===== src/rtl/is_pkg_uart_controller.sv =====
// is_pkg_uart_controller: shared UART controller constants and FSM state types.
package is_pkg_uart_controller;
   localparam int DATA_W = 8;
   typedef enum logic [2:0] {RIDLE, RSTRB, RDT, RPARB, RSTB1, RSTB2} rx_state_t;
endpackage


===== src/rtl/is_uart_rx_sampler.sv =====
// is_uart_rx_sampler: line synchroniser, per-bit oversample tick counter and 3-sample mid-bit majority vote.
module is_uart_rx_sampler #(
   parameter int OVS = 16
) (
   input  logic clk_i,
   input  logic rst_i,
   input  logic i_ce,
   input  logic i_rxd,
   input  logic i_start,
   input  logic i_run,
   output logic o_rxd_s,
   output logic o_bit_val,
   output logic o_bit_stb,
   output logic o_bit_end
);
   localparam int TW = $clog2(OVS);
   logic [1:0]    r_sync;
   logic [TW-1:0] r_tick;
   logic          r_s0, r_s1;
   logic          w_tick_ce;
   assign o_rxd_s   = r_sync[1];
   assign w_tick_ce = i_ce & i_run;
   assign o_bit_val = (r_s0 & r_s1) | (r_s0 & o_rxd_s) | (r_s1 & o_rxd_s);
   assign o_bit_stb = w_tick_ce & (r_tick == TW'(OVS/2+1));
   assign o_bit_end = w_tick_ce & (r_tick == TW'(OVS-1));
   // The start-detect tick counts as tick 0, so the counter resumes at 1.
   always_ff @(posedge clk_i or negedge rst_i)
      if (!rst_i) begin
         r_sync <= '1;
         r_tick <= '0;
         r_s0   <= 1'b0;
         r_s1   <= 1'b0;
      end else begin
         r_sync <= {r_sync[0], i_rxd};
         if (i_start) r_tick <= TW'(1);
         else if (w_tick_ce) r_tick <= o_bit_end ? '0 : r_tick + 1'b1;
         if (w_tick_ce && r_tick == TW'(OVS/2-1)) r_s0 <= o_rxd_s;
         if (w_tick_ce && r_tick == TW'(OVS/2)) r_s1 <= o_rxd_s;
      end
endmodule


===== src/rtl/is_uart_rx_fsm.sv =====
// is_uart_rx_fsm: UART receiver FSM with parity/stop checking, holding register,
// overrun detection and RTS-style flow control.
module is_uart_rx_fsm
   import is_pkg_uart_controller::*;
#(
   parameter int OVS       = 16,
   parameter int PAR_EN    = 1,
   parameter int PAR_ODD   = 0,
   parameter int STOP_BITS = 2
) (
   input  logic              clk_i,
   input  logic              rst_i,
   input  logic              rx_ce_i,
   input  logic              rxd_i,
   input  logic              rx_rd_i,
   output logic [DATA_W-1:0] rx_data_o,
   output logic              rx_data_en_o,
   output logic              rx_par_err_o,
   output logic              rx_frm_err_o,
   output logic              rx_ovr_err_o,
   output logic              rxct_r_o
);
   localparam int CW = $clog2(DATA_W);
   rx_state_t         r_state, w_state_nxt;
   logic [DATA_W-1:0] r_shreg;
   logic [CW-1:0]     r_bit_cnt;
   logic              r_par, r_par_err, r_frm_err, r_armed, r_done;
   logic              w_rxd_s, w_bit_val, w_bit_stb, w_bit_end;
   logic              w_start, w_done, w_load, w_en_nxt;

   is_uart_rx_sampler #(.OVS(OVS)) u_sampler (
      .clk_i    (clk_i),
      .rst_i    (rst_i),
      .i_ce     (rx_ce_i),
      .i_rxd    (rxd_i),
      .i_start  (w_start),
      .i_run    (r_state != RIDLE),
      .o_rxd_s  (w_rxd_s),
      .o_bit_val(w_bit_val),
      .o_bit_stb(w_bit_stb),
      .o_bit_end(w_bit_end)
   );

   assign w_start = rx_ce_i & (r_state == RIDLE) & ~w_rxd_s & r_armed;
   assign w_done  = w_bit_stb & ((r_state == RSTB2) | ((r_state == RSTB1) & (STOP_BITS == 1)));

   always_ff @(posedge clk_i or negedge rst_i)
      if (!rst_i) r_state <= RIDLE;
      else r_state <= w_state_nxt;

   always_comb begin
      w_state_nxt = r_state;
      case (r_state)
         RIDLE:   if (w_start) w_state_nxt = RSTRB;
         RSTRB:   if (w_bit_stb && w_bit_val) w_state_nxt = RIDLE;
                  else if (w_bit_end) w_state_nxt = RDT;
         RDT:     if (w_bit_end && r_bit_cnt == CW'(DATA_W-1)) w_state_nxt = (PAR_EN != 0) ? RPARB : RSTB1;
         RPARB:   if (w_bit_end) w_state_nxt = RSTB1;
         RSTB1:   if (w_done) w_state_nxt = RIDLE;
                  else if (w_bit_end) w_state_nxt = RSTB2;
         RSTB2:   if (w_done) w_state_nxt = RIDLE;
         default: w_state_nxt = RIDLE;
      endcase
   end

   // Disarm at the final stop decision so a break cannot retrigger before the line returns high.
   always_ff @(posedge clk_i or negedge rst_i)
      if (!rst_i) begin
         r_shreg   <= '0;
         r_bit_cnt <= '0;
         r_par     <= 1'b0;
         r_par_err <= 1'b0;
         r_frm_err <= 1'b0;
         r_armed   <= 1'b1;
         r_done    <= 1'b0;
      end else begin
         r_done <= w_done;
         if (w_start) begin
            r_par     <= 1'b0;
            r_par_err <= 1'b0;
            r_frm_err <= 1'b0;
         end
         if (w_bit_stb && r_state == RDT) begin
            r_shreg <= {w_bit_val, r_shreg[DATA_W-1:1]};
            r_par   <= r_par ^ w_bit_val;
         end
         if (w_bit_stb && r_state == RPARB) r_par_err <= w_bit_val ^ r_par ^ 1'(PAR_ODD);
         if (w_bit_stb && (r_state == RSTB1 || r_state == RSTB2) && !w_bit_val) r_frm_err <= 1'b1;
         if (w_bit_end && r_state == RSTRB) r_bit_cnt <= '0;
         else if (w_bit_end && r_state == RDT) r_bit_cnt <= r_bit_cnt + 1'b1;
         if (w_done && (r_frm_err || !w_bit_val)) r_armed <= 1'b0;
         else if (r_state == RIDLE && w_rxd_s) r_armed <= 1'b1;
      end

   assign w_load   = r_done & (~rx_data_en_o | rx_rd_i);
   assign w_en_nxt = w_load | (rx_data_en_o & ~rx_rd_i);

   always_ff @(posedge clk_i or negedge rst_i)
      if (!rst_i) begin
         rx_data_o    <= '0;
         rx_data_en_o <= 1'b0;
         rx_par_err_o <= 1'b0;
         rx_frm_err_o <= 1'b0;
         rx_ovr_err_o <= 1'b0;
         rxct_r_o     <= 1'b0;
      end else begin
         rx_data_en_o <= w_en_nxt;
         rxct_r_o     <= w_en_nxt;
         rx_ovr_err_o <= (r_done & ~w_load) | (rx_ovr_err_o & ~(rx_rd_i & rx_data_en_o));
         if (w_load) begin
            rx_data_o    <= r_shreg;
            rx_par_err_o <= r_par_err;
            rx_frm_err_o <= r_frm_err;
         end
      end
endmodule


===== config.mk =====
export PLATFORM = ihp-sg13g2
export DESIGN_NAME = is_uart_rx_fsm
export DESIGN_NICKNAME = d
export VERILOG_FILES = /design/src/rtl/is_pkg_uart_controller.sv /design/src/rtl/is_uart_rx_sampler.sv /design/src/rtl/is_uart_rx_fsm.sv
export SDC_FILE = /design/constraint.sdc
export NUM_CORES = 1
export LEC_CHECK = 0
export ABC_AREA = 0
export BUFFER_PORTS_ARGS = -buffer_cell sg13g2_buf_2
export CAP_MARGIN = 30
export CELL_PAD_IN_SITES_DETAIL_PLACEMENT = 1
export CELL_PAD_IN_SITES_GLOBAL_PLACEMENT = 2
export CORE_AREA = 18 18 108 111
export CTS_CLUSTER_DIAMETER = 50
export CTS_CLUSTER_SIZE = 6
export DETAILED_ROUTE_END_ITERATION = 8
export DIE_AREA = 0 0 126 129
export GPL_TIMING_DRIVEN = 0
export PLACE_DENSITY = 0.84
export SLEW_MARGIN = 20
export SYNTH_ARGS = -nofsm -noshare
export SYNTH_HDL_FRONTEND = slang
export SYNTH_SLANG_ARGS = --single-unit
export TNS_END_PERCENT = 100

===== constraint.sdc =====
create_clock -name clk_i -period 1.4 [get_ports clk_i]
set_clock_uncertainty 0.15 [all_clocks]
set_input_delay 0.21 -clock clk_i [delete_from_list [all_inputs] [get_ports clk_i]]
set_output_delay 0.21 -clock clk_i [all_outputs]
set_load 0.03 [all_outputs]

==> flow_summary.ini, run 1 <==
[grt]
grt_overflow = 0
antenna_found_initial = 0
grt_max_degree = 9
grt_pass1_vias = 1354
grt_pass1_wl_um = 8460
grt_usage_pct = 4.86

[synth]
yosysMostFrequentCell = dfrbpq_1
ys_seq_area_share_pct = 59.2
synthTopCellsByCount = dfrbpq_1 (39), mux2_1 (19), nand2_1 (17)
syn_inst = 164
syn_avg_cell_area_um2 = 19.7
synth.area.top_cells = dfrbpq_1 (59%), mux2_1 (11%), o21ai_1 (3.9%)
synthesis.nets = 169
ys_warn_count = 1
synth-main-ff-cell = dfrbpq_1
ys_types = 30
synth_seq_cells = 39
syn-cell-area_mm2 = 0.00323
netlist.area_leader.share_pct = 59.2
synth_top_area_cell = dfrbpq_1

[cts]
cts_sinks = 39
cts_buffer_depth = 2
cts_tree = built
htree_num_levels = 3
cts_buffers = 9
clk_pin_slew_ns = 0.04
clk_latency_ns = 0.22
cts_root_buf = buf_4

[outcome]
status = completed

[timing]
relSlewSlack_pct = 91.1
fin_crit_sh_pct = 94.5
finalSetupViolCount = 0
fmax_mhz = 756
drv_fanout = 0
report.final.slew_viol_count = 0
setup_tns_ns = 0
rsz0062_at_grt = no
min_period_ns = 1.32
worst_slew_pin_slew_ns = 0.224
finalHoldViolCount = 0
worst_slack_ns = 0.0764

[floorplanning]
die_w_um = 126
die_h_um = 129
io_pins = 18
coreArea_mm2 = 0.00814
nWellTaps = 0
initial_core_util_pct = 39.7
rows = 24
die-area_mm2 = 0.0163

[layout]
drive_above_1_share_pct = 19.1
fillers = 545
final_util_pct = 44.8
diodes = 0
areaGrowthSynthToFinish_pct = 13.0
fin_nets = 210

[drt]
drc = 0
vias = 1298
drtAntennaViolNets = 0
drt-total-wl_um = 5470
drt_iter0_drc = 84
vias_per_cell = 6.36
wl_per_cell_um = 26.8
firstDrtPassIters = 4

[setup_path]
endpoint_kind = register
cp.arrival_ns = 1.27
timing.rr.end = r_par
r2r_cells = 7
crit_fanout = 8
regToRegSetupSlack_ns = 0.08
crit_type = reg -> reg
cp.required_ns = 1.35
r2r-start = r_state[0]
critPathLaunchType = register

[place]
dpl.hpwl_um = 4040
port_buffers = 17
dpl_worst_slack_ns = -0.0691
place_congestion = 0.454

[run]
drv_cap = 0

[hold_path]
hold_path_depth = 0
hp-class = reg -> reg
hold_path_end = u_sampler.r_sync[1]
hold_start = u_sampler.r_sync[0]

[power_and_ir_drop]
ir_drop_mv = 3.94
power_density_mw_per_mm2 = 643
power.total_mw = 2.35
p_leak_nw = 280
layout by cell type (no fill, tap or decap), types with 2 or more instances in the layout:
master         netlist  final
inv_1                8      9
nor3_1               3      2
dlygate4sd3_1        0      2
a21o_1               5      5
nand3_1              6      6
nor2_2               2      2
nor2b_1              4      4
nand4_1              4      4
a22oi_1              2      2
nand3b_1             2      2
buf_4                1     11
mux2_1              19     19
nand2_1             17     17
nand2b_1             6      6
buf_1                3     11
o21ai_1             14     14
nor3_2               1      2
dfrbpq_1            39     39
buf_2                2     21
a21oi_1              6      6
nor2_1               6      6
and2_1               4      4
or2_1                2      2
registers in the layout, indices dropped and copies added (netlist names), 2 cells and up:
signal	cells
r_shreg	8
rx_data_o	8
u_sampler.r_tick	4
r_bit_cnt	3
r_state	3
u_sampler.r_sync	2
worst max path at each step:
| stage | endpoint | slack [ns] | cells past startpoint | from |
|---|---|---|---|---|
| after floorplan | r_par | 0.23 | 6 | u_sampler.r_tick[2] |
| after CTS | r_state[1] | 0.02 | 7 | r_state[1] |
| after global routing | r_state[1] | 0.01 | 7 | r_state[1] |
| after detailed placement | r_par | -0.07 | 7 | rx_ce_i |
| after global placement | r_state[1] | 0.13 | 6 | rx_ce_i |
| final | r_par | 0.08 | 7 | r_state[0] |
layout make-up:
cell class | instances | area (um^2) | share of cell area (%)
clock buffers | 9 | 131 | 3.58
inverters | 8 | 43.5 | 1.19
flip-flops and latches | 39 | 1910 | 52.3
multi-input cells | 111 | 1230 | 33.6
clock inverters | 1 | 5.44 | 0.149
plain buffers | 6 | 54.4 | 1.49
repair buffers | 30 | 278 | 7.60
per-layer routing:
metal / global-route usage, % / vias to the layer above / part of all wire (%) / wire length, um
Metal5: 0 / - / 0 / 0
Metal2: 13.1 / 610 / 54 / 2970
Metal3: 7.19 / 8 / 44 / 2400
Metal4: 0 / 0 / 2.0 / 109
Metal1: - / 680 / - / -
power breakdown:
group / internal, mW / switching [mW] / total (mW)
Clock: 0.238 / 0.243 / 0.481
Combinational: 0.0981 / 0.139 / 0.237
Sequential: 1.58 / 0.0475 / 1.63
Total: 1.92 / 0.430 / 2.35
cell families (layout without fill, tap and decap cells):
| logic type | Yosys count | in the layout | synth area share (%) |
|---|---|---|---|
| flops | 39 | 39 | 59.2 |
| mux | 19 | 19 | 10.7 |
| buf+inv | 14 | 54 | 3.03 |
| xor+xnor | 1 | 1 | 0.449 |
| simple gates | 62 | 62 | 17.5 |
| compound gates | 29 | 29 | 9.16 |
what timing repair did:
| action | 4_1_cts | 5_1_grt |
|---|---|---|
| cloned | 0 | 0 |
| setup buffers | 1 | 0 |
| gates resized for setup | 2 | 3 |
| hold buffers | 2 | 0 |
| setup endpoints to repair | 1 | 4 |
| endpoints found under the hold margin | 2 | 0 |
per-stage QoR:
stage                     hold slack [ns]  instance area, um^2  cells
after CTS                          0.0442                 3640    204
after detailed placement           0.0391                 3460    191
final                              0.0543                 3650    204
after global routing               0.0398                 3650    204
after floorplan                    0.0336                 3230    164
after global placement             0.0366                 3380    181
worst max-delay path, stage by stage (launching register included):
cell and delay (ns):
dfrbpq_1 0.18, buf_1 0.09, buf_2 0.12, or4_1 0.22
buf_4 0.09, buf_4 0.10, nor2_2 0.08, mux2_1 0.17
No activity file was read; power rests on OpenSTA's default activity.
==> run 2: changes to the inputs <==
--- a/config.mk
+++ b/config.mk
@@ -5,18 +5,19 @@
 export SDC_FILE = /design/constraint.sdc
 export NUM_CORES = 1
 export LEC_CHECK = 0
-export ABC_AREA = 0
+export ABC_AREA = 1
 export BUFFER_PORTS_ARGS = -buffer_cell sg13g2_buf_2
 export CAP_MARGIN = 30
 export CELL_PAD_IN_SITES_DETAIL_PLACEMENT = 1
 export CELL_PAD_IN_SITES_GLOBAL_PLACEMENT = 2
-export CORE_AREA = 18 18 108 111
+export CORE_AREA = 18 18 110 113
 export CTS_CLUSTER_DIAMETER = 50
 export CTS_CLUSTER_SIZE = 6
 export DETAILED_ROUTE_END_ITERATION = 8
-export DIE_AREA = 0 0 126 129
+export DIE_AREA = 0 0 128 131
 export GPL_TIMING_DRIVEN = 0
-export PLACE_DENSITY = 0.84
+export PLACE_DENSITY = 0.83
+export RECOVER_POWER = 100
 export SLEW_MARGIN = 20
 export SYNTH_ARGS = -nofsm -noshare
 export SYNTH_HDL_FRONTEND = slang
==> flow_summary.ini, run 2 <==
[outcome]
status = completed

[synth]
yosys.area_share.simple_pct = 21.1
synth_comb_area_leader = simple AND/OR/NAND/NOR gates
synthTopCellsByCount = dfrbpq_1 (39), nand2_1 (39), o21ai_1 (26)
ys_seq_area_share_pct = 60.1
ys_warn_count = 1
synth_xor_area_share_pct = 0.457
synth.area.top_cells = dfrbpq_1 (60%), nand2_1 (8.9%), o21ai_1 (7.4%)
synth_seq_cells = 39
synth.mux.area_fraction_pct = 1.14
synthesis.nets = 197
syn_avg_cell_area_um2 = 16.5
synth-main-ff-cell = dfrbpq_1
ys_types = 22
syn_inst = 192
synth_compound_gate_area_share_pct = 11.4
netlist.area_leader.share_pct = 60.1
syn-cell-area_mm2 = 0.00318
synth_top_area_cell = dfrbpq_1

[setup_path]
crit_fanout = 8
critPathLaunchType = register
crit_chain = nor2_2 -> nand2_2 -> nand3_1 -> nor2b_2 -> nand2_2 -> inv_2 -> nand2_2 -> buf_8 -> buf_4 -> buf_4 -> o21ai_1
cp.required_ns = 1.35
crit_path_top_delay_cell = dfrbpq_2
crit_type = reg -> reg
cpPeakStageDelay_ns = 0.21
cp_common_cell = nand2_2
endpoint_kind = register
cp.arrival_ns = 1.26

[power_and_ir_drop]
power_density_mw_per_mm2 = 740
ir_drop_mv = 7.04
power.total_mw = 2.76
p_leak_nw = 275

[place]
port_buffers = 17
place_congestion = 0.446
dpl.hpwl_um = 3980
dp.cells = 220

[timing]
drv_fanout = 0
fin_crit_sh_pct = 93.9
fmax_mhz = 761
relSlewSlack_pct = 91.0
finalHoldViolCount = 0
report.final.slew_viol_count = 0
min_period_ns = 1.31
worst_slew_pin_slew_ns = 0.225
finalSetupViolCount = 0

[drt]
vias = 1447
drtAntennaViolNets = 0
drt_iter0_drc = 45
vias_per_cell = 5.79
firstDrtPassIters = 4
drc = 0
drt-total-wl_um = 5490
wl_per_cell_um = 22.0

[floorplanning]
nWellTaps = 0
die_h_um = 131
die_w_um = 128
coreArea_mm2 = 0.00832
initial_core_util_pct = 38.2
die-area_mm2 = 0.0168
io_pins = 18
rows = 24

[run]
drv_cap = 0

[layout]
fillers = 606
final_util_pct = 44.8
fin_nets = 256
areaGrowthSynthToFinish_pct = 17.3
final-seq-area_mm2 = 0.00192
instances_no_fill = 250
layout_commonest_cell = buf_1
multi_input_area_mm2 = 0.00109
drive_above_1_share_pct = 14.4
reg.largest.list = r_shreg (8), rx_data_o (8), u_sampler.r_tick (4)
layout_common_cells = buf_1 (41), nand2_1 (39), dfrbpq_1 (36), o21ai_1 (26), inv_1 (24)
diodes = 0

[cts]
cts_root_buf = buf_4
cts_buffer_depth = 2
cts_sinks = 39
clk_pin_slew_ns = 0.04
cts_tree = built
cts_buffers = 9
clk_latency_ns = 0.23
htree_num_levels = 3

[grt]
grt_pass1_vias = 1504
grt_overflow = 0
antenna_found_initial = 0
grt_pass1_wl_um = 8830
grt_usage_pct = 4.78
grt_max_degree = 9

[hold_path]
hp-class = reg -> reg
-- run 2: cell types whose count changed in the layout (fill, tap and decap cells not counted), sizes merged, moves of 3 or more --
cell | previous run | this run
a21o | 5 | 2
a21oi | 7 | 11
and2 | 4 | 0
buf | 43 | 58
inv | 9 | 28
mux2 | 19 | 2
nand2 | 18 | 44
nand2b | 6 | 3
nand3 | 6 | 12
nand4 | 4 | 1
nor2 | 8 | 15
o21ai | 14 | 26
-- run 2: layout make-up --
class	instances	area share (%)
plain buffers	3	0.779
clock buffers	9	3.51
clock inverters	1	0.146
inverters	27	4.14
multi-input cells	123	29.3
flip-flops and latches	39	51.4
repair buffers	48	10.7
-- run 2: final timing paths --
check                           slack, ns  depth (start not counted)           startpoint                   to
worst max-delay path                 0.09                         11           r_state[1]                r_par
worst max register to register       0.09                         11           r_state[1]                r_par
max in group asynchronous            0.46                          4                rst_i           r_shreg[3]
min in group asynchronous            0.33                          3                rst_i                r_par
worst min-delay path                 0.05                          0  u_sampler.r_sync[0]  u_sampler.r_sync[1]
worst min register to register       0.05                          0  u_sampler.r_sync[0]  u_sampler.r_sync[1]
-- run 2: report_power, final --
group | switching, mW | internal [mW] | total, mW
sequential | 0.0557 | 1.68 | 1.73
clock | 0.249 | 0.238 | 0.487
combinational | 0.331 | 0.207 | 0.538
total | 0.636 | 2.12 | 2.76
-- run 2: worst max-delay path, delay by kind of cell, from the launching register on --
family | cells | cell delay, ns
and+or+nand+nor | 6 | 0.43
DFF | 1 | 0.21
AOI/OAI and AO/OA | 1 | 0.09
buffers and inverters | 4 | 0.30
-- run 2: per-layer routing --
layer	up-vias	GRT usage, %	share of wire, %	wire length, um
Metal1	768	-	-	-
Metal2	669	12.1	56	3060
Metal4	0	0	0.84	46
Metal3	10	7.44	43	2390
Metal5	-	0	0	0
-- run 2: timing repair --
| action | CTS | global route |
|---|---|---|
| pin swaps | 0 | 6 |
| setup endpoints to repair | 12 | 18 |
| setup buffers | 2 | 16 |
| resized for setup | 6 | 5 |
| hold endpoints to repair | 2 | 0 |
| hold buffers | 2 | 0 |
-- run 2: cell families (layout without fill, tap and decap cells) --
logic type,count (synthesis),count (layout)
xor+xnor,1,1
simple gates,81,81
mux,2,2
flops,39,39
compound gates,39,39
buf+inv,30,88
-- run 2: per-stage QoR --
step	TNS, ns	hold WS, ns	setup WS [ns]	area [um^2]
floorplan	0	0.0336	0.205	3180
global placement	-0.127	0.0343	-0.0452	3330
detailed placement	-1.38	0.0355	-0.183	3410
CTS	0	0.0389	0.0102	3610
global route	-0.0121	0.0559	-0.00633	3730
finish	0	0.0467	0.0860	3730
==> run 3: changes to the inputs <==
--- a/config.mk
+++ b/config.mk
@@ -10,16 +10,16 @@
 export CAP_MARGIN = 30
 export CELL_PAD_IN_SITES_DETAIL_PLACEMENT = 1
 export CELL_PAD_IN_SITES_GLOBAL_PLACEMENT = 2
-export CORE_AREA = 18 18 110 113
+export CORE_AREA = 18 18 108 111
 export CTS_CLUSTER_DIAMETER = 50
 export CTS_CLUSTER_SIZE = 6
 export DETAILED_ROUTE_END_ITERATION = 8
-export DIE_AREA = 0 0 128 131
+export DIE_AREA = 0 0 126 129
 export GPL_TIMING_DRIVEN = 0
-export PLACE_DENSITY = 0.83
+export PLACE_DENSITY = 0.87
 export RECOVER_POWER = 100
-export SLEW_MARGIN = 20
 export SYNTH_ARGS = -nofsm -noshare
 export SYNTH_HDL_FRONTEND = slang
+export SYNTH_HIERARCHICAL = 1
 export SYNTH_SLANG_ARGS = --single-unit
 export TNS_END_PERCENT = 100
==> constraint.sdc (replaced) <==
create_clock -name clk_i -period 1.6 [get_ports clk_i]
set_clock_uncertainty 0.15 [all_clocks]
set_input_delay 0.24 -clock clk_i [delete_from_list [all_inputs] [get_ports clk_i]]
set_output_delay 0.24 -clock clk_i [all_outputs]
set_load 0.03 [all_outputs]
==> flow_summary.ini, run 3 <==
[timing]
fin_crit_sh_pct = 93.9
rsz0062_at_grt = no
worst_slew_pin_slew_ns = 0.259
setup_tns_ns = 0
fmax_mhz = 666
drv_fanout = 0
min_period_ns = 1.50
report.final.slew_viol_count = 0
finalHoldViolCount = 0
relSlewSlack_pct = 89.7
finalSetupViolCount = 0
whs_ns = 0.0511

[cts]
cts_tree = built
clk_pin_slew_ns = 0.04
cts_sinks = 39
clk_latency_ns = 0.23
cts_buffer_depth = 2
htree_num_levels = 3
cts_root_buf = buf_4
cts_buffers = 9

[synth]
syn-cell-area_mm2 = 0.00326
syn_inst = 190
synthesis.nets = 195
synthTopCellsByCount = dfrbpq_1 (39), nand2_1 (31), o21ai_1 (26)
yosysMostFrequentCell = dfrbpq_1
synth_seq_cells = 39
synth_top_area_cell = dfrbpq_1
ys_seq_area_share_pct = 58.6
synth-main-ff-cell = dfrbpq_1
synth.area.top_cells = dfrbpq_1 (59%), o21ai_1 (7.2%), nand2_1 (6.9%)
ys_warn_count = 4
syn_avg_cell_area_um2 = 17.2
netlist.area_leader.share_pct = 58.6
ys_types = 24

[power_and_ir_drop]
p_leak_nw = 274
power_density_mw_per_mm2 = 669
ir_drop_mv = 5.37

[layout]
areaGrowthSynthToFinish_pct = 13.6
fin_nets = 240
diodes = 0
drive_above_1_share_pct = 17.5
multi_input_area_mm2 = 0.00114
layout_commonest_cell = dfrbpq_1
reg.largest.list = r_shreg (8), rx_data_o (8), u_sampler/r_tick (4)
layout_common_cells = dfrbpq_1 (38), nand2_1 (31), buf_1 (28), o21ai_1 (26), inv_1 (22)
final_util_pct = 45.5
final-seq-area_mm2 = 0.00191
fillers = 556

[drt]
vias_per_cell = 5.65
wl_per_cell_um = 22.8
firstDrtPassIters = 4
vias = 1322
drt_iter0_drc = 40
drtAntennaViolNets = 0
drt-total-wl_um = 5330
wl_metal2_um = 3000
wl_metal4_um = 0
metal3_length_um = 2330
drc = 0

[setup_path]
critPathLaunchType = register
crit_chain = buf_8 -> buf_8 -> nand2b_2 -> nand2_2 -> inv_4 -> and3_2 -> nand2_2 -> buf_4 -> buf_8 -> buf_4 -> o21ai_1
cp.arrival_ns = 1.44
cp.required_ns = 1.54
cpPeakStageDelay_ns = 0.19
endpoint_kind = register
cp_top_family = buffers and inverters
crit_fanout = 8
crit_start = r_state[1]
crit_path_top_delay_cell = dfrbpq_1
crit_buf_inv = 6
r2r-start = r_state[1]
cp_common_cell = buf_8
crit_type = reg -> reg

[place]
dpl.hpwl_um = 4130
port_buffers = 17
place_congestion = 0.449

[run]
drv_cap = 0

[grt]
grt_usage_pct = 5.14
grt_overflow = 0
grt_pass1_vias = 1507
antenna_found_initial = 0
grt_max_degree = 9
grt_pass1_wl_um = 9010

[floorplanning]
rows = 24
initial_core_util_pct = 40.1
die_h_um = 129
die_w_um = 126
nWellTaps = 0
die-area_mm2 = 0.0163
io_pins = 18
coreArea_mm2 = 0.00814

[hold_path]
hp-class = reg -> reg
hold_start = u_sampler/r_sync[0]

[outcome]
status = completed
==> run 3: cell count changes in the layout (fill, tap and decap cells not counted), sizes merged, moves of 2 or more <==
cell    previous run  this run
a21o               2         0
a21oi             11         4
buf               58        45
nand3b             0         2
nand3             12        14
nand2             44        40
inv               28        26
nor3               2         8
==> run 3: through the flow <==
stage / cells / setup WS, ns / power [mW] / area (um^2)
after floorplan: 190 / 0.125 / 1.91 / 3260
after global placement: 207 / -0.0788 / 2.01 / 3420
after detailed placement: 219 / -0.319 / 2.04 / 3500
after CTS: 233 / 0.00212 / 2.48 / 3700
after global routing: 234 / 0.00174 / 2.62 / 3710
final: 234 / 0.0975 / 2.48 / 3710
==> run 3: cell type report <==
| cell class | count | area share [%] |
|---|---|---|
| plain buffers | 4 | 1.67 |
| repair buffers | 34 | 8.13 |
| flip-flops and latches | 39 | 51.6 |
| multi-input cells | 122 | 30.7 |
| clock buffers | 9 | 3.53 |
| clock inverters | 1 | 0.147 |
| inverters | 25 | 4.26 |
==> run 3: worst register-to-register path, stage by stage (launching register included) <==
cell	delay, ns
dfrbpq_1	0.19
buf_8	0.08
buf_8	0.07
nand2b_2	0.09
nand2_2	0.07
inv_4	0.04
and3_2	0.19
nand2_2	0.09
buf_4	0.11
buf_8	0.08
buf_4	0.09
o21ai_1	0.11
==> run 3: where the power goes <==
group          internal (mW)  switching (mW)  total [mW]
Combinational          0.200           0.288       0.488
Sequential              1.48          0.0866        1.57
Clock                  0.208           0.214       0.422
==> run 3: routing by layer <==
| metal | global-route usage, % | part of all wire, % | vias to the layer above |
|---|---|---|---|
| Metal1 | - | - | 740 |
| Metal2 | 14.1 | 56 | 582 |
| Metal3 | 7.39 | 44 | 0 |
| Metal4 | 0 | 0 | 0 |
| Metal5 | 0 | 0 | - |
==> run 3: path summary, 6_finish.rpt <==
check	slack, ns	cells after the start	endpoint
max in group asynchronous	0.78	3	rx_data_o[6]
min in group asynchronous	0.25	2	u_sampler/r_sync[1]
max reg2reg	0.1	11	r_shreg[4]
min reg2reg	0.05	0	u_sampler/r_sync[1]
max	0.1	11	r_shreg[4]
min	0.05	0	u_sampler/r_sync[1]
==> run 3: what timing repair did <==
action,4_1_cts,5_1_grt
endpoints found under the setup margin,17,14
setup buffers,2,1
pin swaps,1,4
hold endpoints to repair,2,0
gates resized for setup,6,7
hold buffers,2,0
==> run 3: cell families after synthesis <==
| logic type | after synthesis | share of synthesized area, % |
|---|---|---|
| AO/OA/AOI/OAI | 30 | 8.34 |
| multiplexers | 2 | 1.11 |
| XOR/XNOR | 1 | 0.445 |
| flip-flops | 39 | 58.6 |
| buffers and inverters | 29 | 6.67 |
| AND/OR/NAND/NOR | 89 | 24.9 |
